## src/rtl/gcd_unit.sv

```systemverilog
// Multi-cycle GCD engine: subtractive Euclid (BINARY=0) or Stein's binary algorithm (BINARY=1).
// Each CALC cycle performs one reduction step; out/iters are loaded only when the result is final.
module gcd_unit #(
    parameter int WIDTH  = 32,
    parameter int BINARY = 0,
    parameter int ITER_W = 8
) (
    input  logic              clk,
    input  logic              rst,
    input  logic              start,
    input  logic [WIDTH-1:0]  in1,
    input  logic [WIDTH-1:0]  in2,
    output logic              ready,
    output logic              busy,
    output logic              done,
    output logic [WIDTH-1:0]  out,
    output logic [ITER_W-1:0] iters
);

    localparam int K_W = $clog2(WIDTH) + 1;

    typedef enum logic [1:0] {IDLE, CALC, DONE} state_t;

    state_t            state, state_next;
    logic [WIDTH-1:0]  a, b, a_next, b_next, result;
    logic [K_W-1:0]    k, k_next;
    logic [ITER_W-1:0] cnt, cnt_inc;
    logic              accept, zero_op, equal;

    assign accept  = start && (state == IDLE);
    assign zero_op = (in1 == '0) || (in2 == '0);
    assign equal   = (a == b);
    assign cnt_inc = (cnt == '1) ? cnt : cnt + ITER_W'(1);

    always_ff @(posedge clk) begin
        if (rst) state <= IDLE;
        else     state <= state_next;
    end

    always_comb begin
        state_next = state;
        case (state)
            IDLE:    if (accept) state_next = zero_op ? DONE : CALC;
            CALC:    if (equal) state_next = DONE;
            DONE:    state_next = IDLE;
            default: state_next = IDLE;
        endcase
    end

    always_comb begin
        ready = (state == IDLE);
        busy  = (state == CALC);
        done  = (state == DONE);
    end

    // Single reduction step; always larger-minus-smaller so no borrow can occur.
    always_comb begin
        a_next = a;
        b_next = b;
        k_next = k;
        if (BINARY != 0) begin
            if (equal) begin
                a_next = a;
            end else if (!a[0] && !b[0]) begin
                a_next = a >> 1;
                b_next = b >> 1;
                k_next = k + K_W'(1);
            end else if (!a[0]) begin
                a_next = a >> 1;
            end else if (!b[0]) begin
                b_next = b >> 1;
            end else if (a > b) begin
                a_next = a - b;
            end else begin
                b_next = b - a;
            end
        end else begin
            if (a > b)      a_next = a - b;
            else if (a < b) b_next = b - a;
        end
    end

    always_comb begin
        result = a;
        if (BINARY != 0) result = a << k;
    end

    always_ff @(posedge clk) begin
        if (rst) begin
            a     <= '0;
            b     <= '0;
            k     <= '0;
            cnt   <= '0;
            out   <= '0;
            iters <= '0;
        end else begin
            case (state)
                IDLE: begin
                    if (start) begin
                        a     <= in1;
                        b     <= in2;
                        k     <= '0;
                        cnt   <= '0;
                        iters <= '0;
                        if (zero_op) out <= in1 | in2;
                    end
                end
                CALC: begin
                    a   <= a_next;
                    b   <= b_next;
                    k   <= k_next;
                    cnt <= cnt_inc;
                    if (equal) begin
                        out   <= result;
                        iters <= cnt_inc;
                    end
                end
                default: begin
                    a <= a;
                end
            endcase
        end
    end

endmodule
```

## config.mk

```make
export PLATFORM = asap7
export DESIGN_NAME = gcd_unit
export DESIGN_NICKNAME = d
export VERILOG_FILES = /design/src/rtl/gcd_unit.sv
export SDC_FILE = /design/constraint.sdc
export NUM_CORES = 1
export LEC_CHECK = 0
export ABC_AREA = 1
export BUFFER_PORTS_ARGS = -buffer_cell BUFx2_ASAP7_75t_R
export CAP_MARGIN = 20
export CORE_AREA = 1 1 19.2 19.4
export CORNER = TC
export CTS_BUF_LIST = BUFx4_ASAP7_75t_R BUFx8_ASAP7_75t_R
export CTS_CLUSTER_SIZE = 10
export DETAILED_ROUTE_END_ITERATION = 10
export DIE_AREA = 0 0 20.2 20.4
export MAX_ROUTING_LAYER = M5
export PLACE_DENSITY = 0.88
export SYNTH_ARGS = -nofsm -noshare
export SYNTH_HDL_FRONTEND = slang
export SYNTH_SLANG_ARGS = --single-unit
```

## constraint.sdc

```tcl
# times in ps, capacitances in fF
create_clock -name clk -period 410 [get_ports clk]
set_input_delay 82 -clock clk [delete_from_list [all_inputs] [get_ports clk]]
set_output_delay 82 -clock clk [all_outputs]
set_load 2 [all_outputs]
```

==> impl_metrics.toml, run 1 <==
[outcome]
status = "finished, final reports clean"

[final_layout]
multi_input_area_sq_um = 139.1
n_antenna_cell = 0
regArea_sq_um = 33.24
drive_above_1_share = 0.2168
final_util = 0.6332
final_net_count = 1938
final_cell_count_no_fill = 2016
syn_to_final_growth_pct = 11.75
fillCellCount = 1531

[clock_network]
cts_tree = "built"
postCtsHoldBufs = 0
clk_pin_slew_ps = 17
htree_levels = 4
cts_buffer_depth = 2
clkLatencyLatePin_ps = 84
cts_buffers = 17
cts.sinks = 114
clock-root-buffer = "BUFx4"

[sta]
slew_headroom = 0.3080
finalHoldViolations = 0
setup_violations = 0
maxSlewViolCount = 0
rsz0062_at_grt = "true"
max_clock_freq_mhz = 2482
min_period_ps = 402.9
clock_skew_ps = 8.533
tightest_slew_ps = 221.4
finalCritPeriodShare = 0.9827

[grt]
grt_overflow_total = 0
grt_usage = 0.1904
grt_pass1_vias = 14530
grt_max_degree = 53
grt_pass1_wl_mm = 7.584

[pwr]
power_frac_comb = 0.710
vdd_ir_drop_max_mv = 4.569
p_sw_uw = 1439
power.share.clock = 0.122
p_leak_uw = 0.1654
power.density_nw_per_um2 = 12640
p_int_uw = 1188
power_frac_seq = 0.168
swShare = 0.5477

[routing]
routedWlPerCell_um = 2.469
avgViaCountPerCell = 7.849
drt_pass1_iterations = 4
num_vias = 15820
drcViolationCount = 0
drt_iter0_markers = 289
dr_wl_m3_mm = 2.480
wl_mm = 4.977
dr_wl_m4_um = 708
wl_m2_mm = 1.539
ant_nets = 0

[synthesis]
synth_fp_nets = 1771
avgSynthCellArea_sq_um = 0.1093
synth_ff_type = "DFFHQNx1"
yosys.area.top_type_share = 0.1788
ys_async_sr_fraction = 0
seq_area_frac_synth = 0.1788
synth_common_cells = "279 x AOI21x1, 270 x NAND2x1, 242 x OAI21x1"
synthCells = 1702
yosys_warnings = 1
synth_cell_types = 30
synth_top_area_cell = "DFFHQNx1"
synth-seq-cells = 114
yosysMostFrequentCell = "AOI21x1"
synth_area_sq_um = 186.0
synthTopCellsByArea = "DFFHQNx1 18%, AOI21x1 17%, OAI21x1 15%"

[critical_path]
path_class = "flop to flop"
worstPathRequired_ps = 478
cp.buffers_inverters = 2
crit_arrival_ps = 471
r2r-end = "out[8]$_SDFFE_PP0P_"
rrSetupSlack_ps = 7
r2r_cells = 12
cpMaxStageDelayCell = "DFFHQNx1"
cpPeakStageDelay_ps = 72
critical_path.top_delay_family = "simple AND/OR/NAND/NOR gates"
rr_startpoint = "a[6]$_SDFFE_PP0P_"
end_kind = "flop"
path_cells = "XOR2x2 > NOR2x1 > NAND2x1 > NOR2x1 > NAND2x1 > OAI21x1 > NAND2x2 > INVx4 > NAND2x2 > BUFx10 > OAI21x1 > AOI21x1"
cp_max_fo = 24
start_kind = "flop"

[floorplan]
fp-row-count = 67
die-area_sq_um = 412.1
die_h_um = 20.40
start_util = 0.5666
num_io_pins = 110
die_w_um = 20.20
core_sq_um = 328.2

[flow_run]
drv_cap = 0

[placement]
hpwl_mm = 4.114
port_buffers = 109
dp_cells = 1967
place_congestion = 0.7943

[min_path]
hold_depth = 4
min_to = "b[4]$_SDFFE_PP0P_"
worstHoldStart = "in2[4]"
hold_class = "input pin to flop"
[worst max-delay path by stage]
stage / from / to / slack [ps] / depth (start not counted)
after floorplan: b[0]$_SDFFE_PP0P_ / a[10]$_SDFFE_PP0P_ / -2 / 14
after global placement: a[3]$_SDFFE_PP0P_ / b[29]$_SDFFE_PP0P_ / 13 / 11
after detailed placement: b[0]$_SDFFE_PP0P_ / b[6]$_SDFFE_PP0P_ / 8 / 12
after CTS: b[0]$_SDFFE_PP0P_ / a[6]$_SDFFE_PP0P_ / 3 / 14
after global routing: a[22]$_SDFFE_PP0P_ / a[29]$_SDFFE_PP0P_ / -2 / 12
final: a[6]$_SDFFE_PP0P_ / out[8]$_SDFFE_PP0P_ / 7 / 12
[cell usage in the layout (no fill, tap or decap), drive strengths merged]
cell type and count:
OR3 5, NAND2 279, AND2 25, FA 2
OR4 14, XOR2 43, OR2 4, AOI22 2
OAI22 2, NOR3 1, AO21 92, AND3 9
OA21 46, INV 234, XNOR2 22, DFFHQN 114
OA211 1, AO22 6, AND4 2, AOI21 279
NOR2 219, CKINVDC 2, NAND3 18, BUF 219
OAI21 242
[final cells by class]
| class | count | area share |
|---|---|---|
| Clock buffer | 18 | 0.01445 |
| Clock inverter | 14 | 0.008208 |
| Inverter | 222 | 0.04792 |
| Multi-Input combinational cell | 1313 | 0.6694 |
| Sequential cell | 114 | 0.1600 |
| Tap cell | 134 | 0.01880 |
| Timing Repair Buffer | 201 | 0.08124 |
[per-stage QoR]
stage	worst slack (ps)	setup TNS, ps	hold slack [ps]	power (uW)	area (sq um)
3_3_place_gp	12.62	0	52.93	2228	201.1
2_1_floorplan	-1.610	-16.09	51.38	1963	186.3
6_report	7.100	0	39.99	2627	207.8
3_5_place_dp	8.292	0	53.14	2250	201.1
4_1_cts	2.770	0	41.17	2566	205.8
5_1_grt	-2.155	-5.681	37.74	2693	207.8
[sequential cells by signal, indices dropped and copies added (netlist names)]
register,flops
state,2
cnt,8
out,32
iters,8
b,32
a,32
[metal layers]
metal	track usage	vias up	part of all wire
M4	0.04667	204	0.14
M5	0.04170	0	0.050
M1	-	5919	-
M3	0.3102	1347	0.50
M6	-	0	0
M2	0.3095	8353	0.31
M7	-	-	0
[cell families (layout without fill, tap and decap cells)]
family / Yosys count / count (layout) / synth area share
DFF: 114 / 114 / 0.1788
adders and majority gates: 2 / 2 / 0.002195
and+or+nand+nor: 576 / 576 / 0.2834
buffers and inverters: 275 / 455 / 0.07628
AOI/OAI and AO/OA: 670 / 670 / 0.4033
xor gates and xnor gates: 65 / 65 / 0.05606
[tightest hold or removal path: cells and delay by family]
kind                   cells  cell delay, ps
AO/OA/AOI/OAI              2              28
buffers and inverters      1              18
AND/OR/NAND/NOR            1               8
[power by group through the flow]
stage,sequential (uW),combinational [uW],clock [uW]
2_1_floorplan,466,1500,0
3_3_place_gp,451,1780,0
3_5_place_dp,452,1800,0
4_1_cts,441,1810,319
5_1_grt,442,1920,331
6_report,440,1870,321
[what timing repair did]
| action | CTS | global route |
|---|---|---|
| endpoints found under the setup margin | 0 | 91 |
| gates resized for setup | 0 | 12 |
| setup buffers | 0 | 17 |
No activity file was read; power rests on OpenSTA's default activity.
==> run 2, diff against run 1 <==
==> config.mk (replaced) <==
export PLATFORM = asap7
export DESIGN_NAME = gcd_unit
export DESIGN_NICKNAME = d
export VERILOG_FILES = /design/src/rtl/gcd_unit.sv
export SDC_FILE = /design/constraint.sdc
export NUM_CORES = 1
export LEC_CHECK = 0
export ABC_AREA = 1
export BUFFER_PORTS_ARGS = -buffer_cell BUFx2_ASAP7_75t_R
export CAP_MARGIN = 20
export CORE_AREA = 1 1 19.4 19.6
export CORNER = TC
export CTS_BUF_LIST = BUFx8_ASAP7_75t_R BUFx16f_ASAP7_75t_R
export CTS_CLUSTER_SIZE = 10
export DETAILED_ROUTE_END_ITERATION = 10
export DIE_AREA = 0 0 20.4 20.6
export MAX_ROUTING_LAYER = M5
export PLACE_DENSITY = 0.87
export SYNTH_ARGS = -nofsm -noshare
export SYNTH_HDL_FRONTEND = slang
export SYNTH_SLANG_ARGS = --single-unit
==> impl_metrics.toml, run 2 (synthesis gave the netlist of run 1 again) <==
[critical_path]
crit_arrival_ps = 326
worstPathRequired_ps = 328
end_kind = "output port"
cpPeakStageDelay_ps = 66
cp_max_fo = 36
path_cells = "NOR2x1 > BUFx4 > BUFx2"
start_kind = "flop"
cpMaxStageDelayCell = "DFFHQNx1"
path_class = "flop to output port"
r2r_cells = 12

[clock_network]
cts_buffer_depth = 2
clock-root-buffer = "BUFx8"
htree_levels = 4
cts.sinks = 114
cts_tree = "built"
cts_buffers = 17
postCtsHoldBufs = 0
clk_pin_slew_ps = 14
clkLatencyLatePin_ps = 84

[grt]
grt_usage = 0.1917
grt_pass1_vias = 14490
grt_max_degree = 54
grt_pass1_wl_mm = 7.757
grt_overflow_total = 0

[sta]
finalCritPeriodShare = 0.9953
tightest_slew_ps = 206.5
rsz0062_at_grt = "true"
min_period_ps = 408.1
finalHoldViolations = 0
clock_skew_ps = 10.33
maxSlewViolCount = 0
setup_violations = 0
slew_headroom = 0.3546
layout_setup_ws_ps = 1.945
max_clock_freq_mhz = 2451

[routing]
avgViaCountPerCell = 7.968
wl_mm = 5.224
drt_iter0_markers = 250
ant_nets = 0
routedWlPerCell_um = 2.562
num_vias = 16250
drcViolationCount = 0
drt_pass1_iterations = 4

[final_layout]
top_regs = "a: 32 flops, b: 32 flops, out: 32 flops"
syn_to_final_growth_pct = 14.88
multi_input_area_sq_um = 139.3
fin_area_sq_um = 213.6
layout_common_cells = "279 x AOI21x1, 265 x NAND2x1, 242 x OAI21x1"
regArea_sq_um = 33.24
final_net_count = 1959
final_common_cell = "AOI21x1"
drive_above_1_share = 0.2281
n_antenna_cell = 0
final_util = 0.6338
fillCellCount = 1479

[pwr]
vdd_ir_drop_max_mv = 5.866
power.density_nw_per_um2 = 13660
finalPower_uw = 2919
p_leak_uw = 0.1753

[floorplan]
core_sq_um = 337.1
num_io_pins = 110
die_h_um = 20.60
fp-row-count = 68
die-area_sq_um = 420.2
start_util = 0.5517
die_w_um = 20.40

[outcome]
status = "finished, final reports clean"

[placement]
port_buffers = 109
place_area_sq_um = 202.7
hpwl_mm = 4.156
place_congestion = 0.7703
preCtsSetupSlack_ps = -12.56

[flow_run]
drv_cap = 0

[min_path]
hold_class = "input pin to flop"
hold_depth = 4
-- run 2: stage by stage --
step	setup TNS, ps	hold slack [ps]	std cells
2_1_floorplan	-16.09	51.38	1702
3_3_place_gp	-19.14	52.78	1982
3_5_place_dp	-148.1	53.03	1982
4_1_cts	0	43.79	2019
5_1_grt	-10.29	44.15	2039
6_report	0	43.11	2039
-- run 2: area by class of cell --
class / instances / share of cell area
clock buffers: 22 / 0.03167
multi-input cells: 1313 / 0.6520
inverters: 222 / 0.04675
well taps: 136 / 0.01856
clock inverters: 10 / 0.006279
flip-flops and latches: 114 / 0.1556
repair buffers: 222 / 0.08913
-- run 2: layer usage --
| metal | track usage | share of wire | wire (um) |
|---|---|---|---|
| M6 | - | 0 | 0 |
| M5 | 0.05559 | 0.057 | 299 |
| M2 | 0.3178 | 0.30 | 1585 |
| M7 | - | 0 | 0 |
| M4 | 0.04136 | 0.14 | 743 |
| M3 | 0.3013 | 0.50 | 2596 |
-- run 2: what timing repair did --
action                                  in CTS  in global routing
pin swaps                                    4                 12
endpoints found under the setup margin      41                 89
setup buffers                                5                 20
resized for setup                            3                 11
-- run 2: path summary, 6_finish.rpt --
kind                                             from                   end  slack (ps)
worst min-delay path                           in2[4]     b[4]$_SDFFE_PP0P_          43
worst max-delay path            state[0]$_SDFFE_PP0P_                  busy           2
worst min register to register   out[11]$_SDFFE_PP0P_  out[11]$_SDFFE_PP0P_          53
worst max register to register     b[22]$_SDFFE_PP0P_   out[7]$_SDFFE_PP0P_           3
-- run 2: worst max-delay path, delay by kind of cell (launching register included) --
family	cells	cell delay, ps
simple gates	1	43
buf+inv	2	106
flops	1	66
-- run 2: power breakdown --
| group | leakage, uW | total [uW] | switching, uW | internal [uW] |
|---|---|---|---|---|
| clock | 0.0118 | 563 | 201 | 362 |
| combinational | 0.138 | 1920 | 1260 | 653 |
| sequential | 0.0256 | 438 | 35.1 | 403 |
| total | 0.175 | 2920 | 1500 | 1420 |
==> run 3, diff against run 2 <==
==> config.mk (replaced) <==
export PLATFORM = asap7
export DESIGN_NAME = gcd_unit
export DESIGN_NICKNAME = d
export VERILOG_FILES = /design/src/rtl/gcd_unit.sv
export SDC_FILE = /design/constraint.sdc
export NUM_CORES = 1
export LEC_CHECK = 0
export BUFFER_PORTS_ARGS = -buffer_cell BUFx2_ASAP7_75t_R
export CAP_MARGIN = 20
export CORE_AREA = 1 1 17.6 17.8
export CORNER = TC
export CTS_BUF_LIST = BUFx8_ASAP7_75t_R BUFx16f_ASAP7_75t_R
export CTS_CLUSTER_SIZE = 10
export DETAILED_ROUTE_END_ITERATION = 10
export DIE_AREA = 0 0 18.6 18.8
export MAX_ROUTING_LAYER = M5
export PLACE_DENSITY = 0.87
export REMOVE_ABC_BUFFERS = 1
export SYNTH_ARGS = -nofsm -noshare
export SYNTH_HDL_FRONTEND = slang
export SYNTH_SLANG_ARGS = --single-unit
==> constraint.sdc (replaced) <==
# times in ps, capacitances in fF
create_clock -name clk -period 410 [get_ports clk]
set_input_delay 20.5 -clock clk [delete_from_list [all_inputs] [get_ports clk]]
set_output_delay 20.5 -clock clk [all_outputs]
set_load 2 [all_outputs]
==> impl_metrics.toml, run 3 <==
[outcome]
status = "finished with violations"
violations = "negative hold slack, negative setup slack"

[floorplan]
start_util = 0.5476
num_io_pins = 110
die_h_um = 18.80
die_w_um = 18.60
die-area_sq_um = 349.7
core_sq_um = 272.2
fp-row-count = 61

[placement]
place_area_sq_um = 162.5
place_congestion = 0.7255
hpwl_mm = 3.026
preCtsSetupSlack_ps = -3.014
port_buffers = 109

[routing]
drcViolationCount = 0
drt_pass1_iterations = 4
num_vias = 13350
ant_nets = 0
avgViaCountPerCell = 8.420
drt_iter0_markers = 513
wl_mm = 4.062
routedWlPerCell_um = 2.563

[final_layout]
regArea_sq_um = 33.24
top_regs = "a: 32 flops, b: 32 flops, out: 32 flops"
fillCellCount = 1276
syn_to_final_growth_pct = 15.89
final_net_count = 1522
n_antenna_cell = 0
multi_input_area_sq_um = 104.3
drive_above_1_share = 0.4614
final_common_cell = "AO21x1"
fin_area_sq_um = 172.7
layout_common_cells = "153 x AO21x1, 141 x BUFx2, 125 x AND2x2"

[grt]
grt_pass1_wl_mm = 6.104
grt_max_degree = 83
grt_usage = 0.1783
grt_pass1_vias = 11870
grt_overflow_total = 0

[synthesis]
yosys.area.top_type_share = 0.2230
synthTopCellsByArea = "DFFHQNx1 22%, AO21x1 9.0%, AND2x2 7.3%"
seq_area_frac_synth = 0.2230
ys_async_sr_fraction = 0
synth_ff_type = "DFFHQNx1"
synth_cell_types = 45
yosys_warnings = 1
yosys.area_share.simple = 0.2591
synth_common_cells = "154 x AO21x1, 125 x AND2x2, 118 x INVx1"
synthXorXnorAreaFrac = 0.09480
synth_compound_area_frac = 0.3191
yosysMostFrequentCell = "AO21x1"
synth_area_sq_um = 149.0
synth_top_area_cell = "DFFHQNx1"
synthCells = 1269
synth-adder-area-share = 0.02651
avgSynthCellArea_sq_um = 0.1174
synth_comb_area_leader = "compound AO/OA/AOI/OAI gates"
synth-seq-cells = 114

[clock_network]
htree_levels = 4
clock-root-buffer = "BUFx8"
cts_buffers = 17
clkLatencyLatePin_ps = 83
clk_pin_slew_ps = 12
cts_buffer_depth = 2
cts.sinks = 114
cts_tree = "built"

[critical_path]
worstPathRequired_ps = 473
rrSetupSlack_ps = -2
path_cells = "INVx1 > BUFx3 > BUFx3 > AO211x2 > OA221x2 > AO32x1 > AO221x1 > AO21x2 > AO22x1 > XOR2x2 > AO221x1"
cpMaxStageDelayCell = "DFFHQNx1"
cpPeakStageDelay_ps = 54
cp_max_fo = 4
start_kind = "flop"
worst-path-stages = 11
r2r_cells = 11
cp.buffers_inverters = 3
crit_arrival_ps = 476
path_class = "flop to flop"
critical_path.top_delay_family = "compound AO/OA/AOI/OAI gates"
end_kind = "flop"

[sta]
finalCritPeriodShare = 1.006
setup_violations = 1
whs_ps = -0.6315
rsz0062_at_grt = "true"
tns_ps = -2.471
max_clock_freq_mhz = 2424
clock_skew_ps = 11.36
finalHoldViolations = 1
layout_setup_ws_ps = -2.471
min_period_ps = 412.5
tightest_slew_ps = 153.7
slew_headroom = 0.5198
maxSlewViolCount = 0

[pwr]
finalPower_uw = 3516
power.density_nw_per_um2 = 20360
vdd_ir_drop_max_mv = 9.804
p_leak_uw = 0.1532

[min_path]
hold_class = "input pin to flop"
hold_depth = 4

[flow_run]
drv_cap = 0
## run 3: changes by cell type in the layout (fill, tap and decap cells not counted), moves of 32 or more
cell / delta
AND2x2: +100
AO21x1: +61
AO221x1: +33
AOI21x1: -257
BUFx2: +32
INVx1: -90
NAND2x1: -185
NOR2x1: -175
OA211x2: +91
OAI21x1: -222
OR3x1: +73
## run 3: metal layers
metal,GRT usage,vias up,wire length [um]
M7,-,-,0
M5,0.03347,0,147
M4,0.03788,136,613
M1,-,4910,-
M6,-,0,0
M3,0.2954,1252,2062
M2,0.2960,7048,1238
## run 3: power by group
| group | internal (uW) | total (uW) | switching [uW] | leakage [uW] |
|---|---|---|---|---|
| clock | 319 | 483 | 164 | 0.0100 |
| sequential | 461 | 536 | 74.8 | 0.0256 |
| combinational | 1290 | 2500 | 1210 | 0.118 |
## run 3: cells by family (layout without fill, tap and decap cells)
logic type	count (synthesis)	after routing
fa+ha+maj	29	29
flops	114	114
simple gates	426	426
compound gates	418	418
buf+inv	194	388
xor+xnor	88	88
## run 3: final timing paths
check	startpoint	end
setup / recovery	b[0]$_SDFFE_PP0P_	b[29]$_SDFFE_PP0P_
hold / removal	in1[26]	a[26]$_SDFFE_PP0P_
setup reg to reg	b[0]$_SDFFE_PP0P_	b[29]$_SDFFE_PP0P_
hold reg to reg	iters[1]$_SDFFE_PP0P_	iters[1]$_SDFFE_PP0P_
## run 3: metrics by stage
stage | std cells | utilization
2_1_floorplan | 1193 | -
3_3_place_gp | 1511 | 0.5970
3_5_place_dp | 1511 | 0.5970
4_1_cts | 1573 | 0.6303
5_1_grt | 1585 | 0.6346
6_report | 1585 | 0.6346
## run 3: worst min-delay path, cell delays in order
cell     delay, ps
BUFx2           15
BUFx2           19
AND4x1          15
AO221x1         21
## run 3: layout make-up
class	count	share of cell area
inverter	118	0.03022
timing repair buffer	241	0.1144
clock buffer	21	0.03562
tap	122	0.02060
sequential	114	0.1925
clock inverter	8	0.002532
multi-input combinational	961	0.6042
## run 3: repair_timing
item | CTS | global route
hold buffers | 28 | 4
setup buffers | 5 | 8
pin swaps | 2 | 16
endpoints found under the hold margin | 25 | 4
endpoints found under the setup margin | 8 | 23
gates resized for setup | 0 | 5
gates cloned | 0 | 0
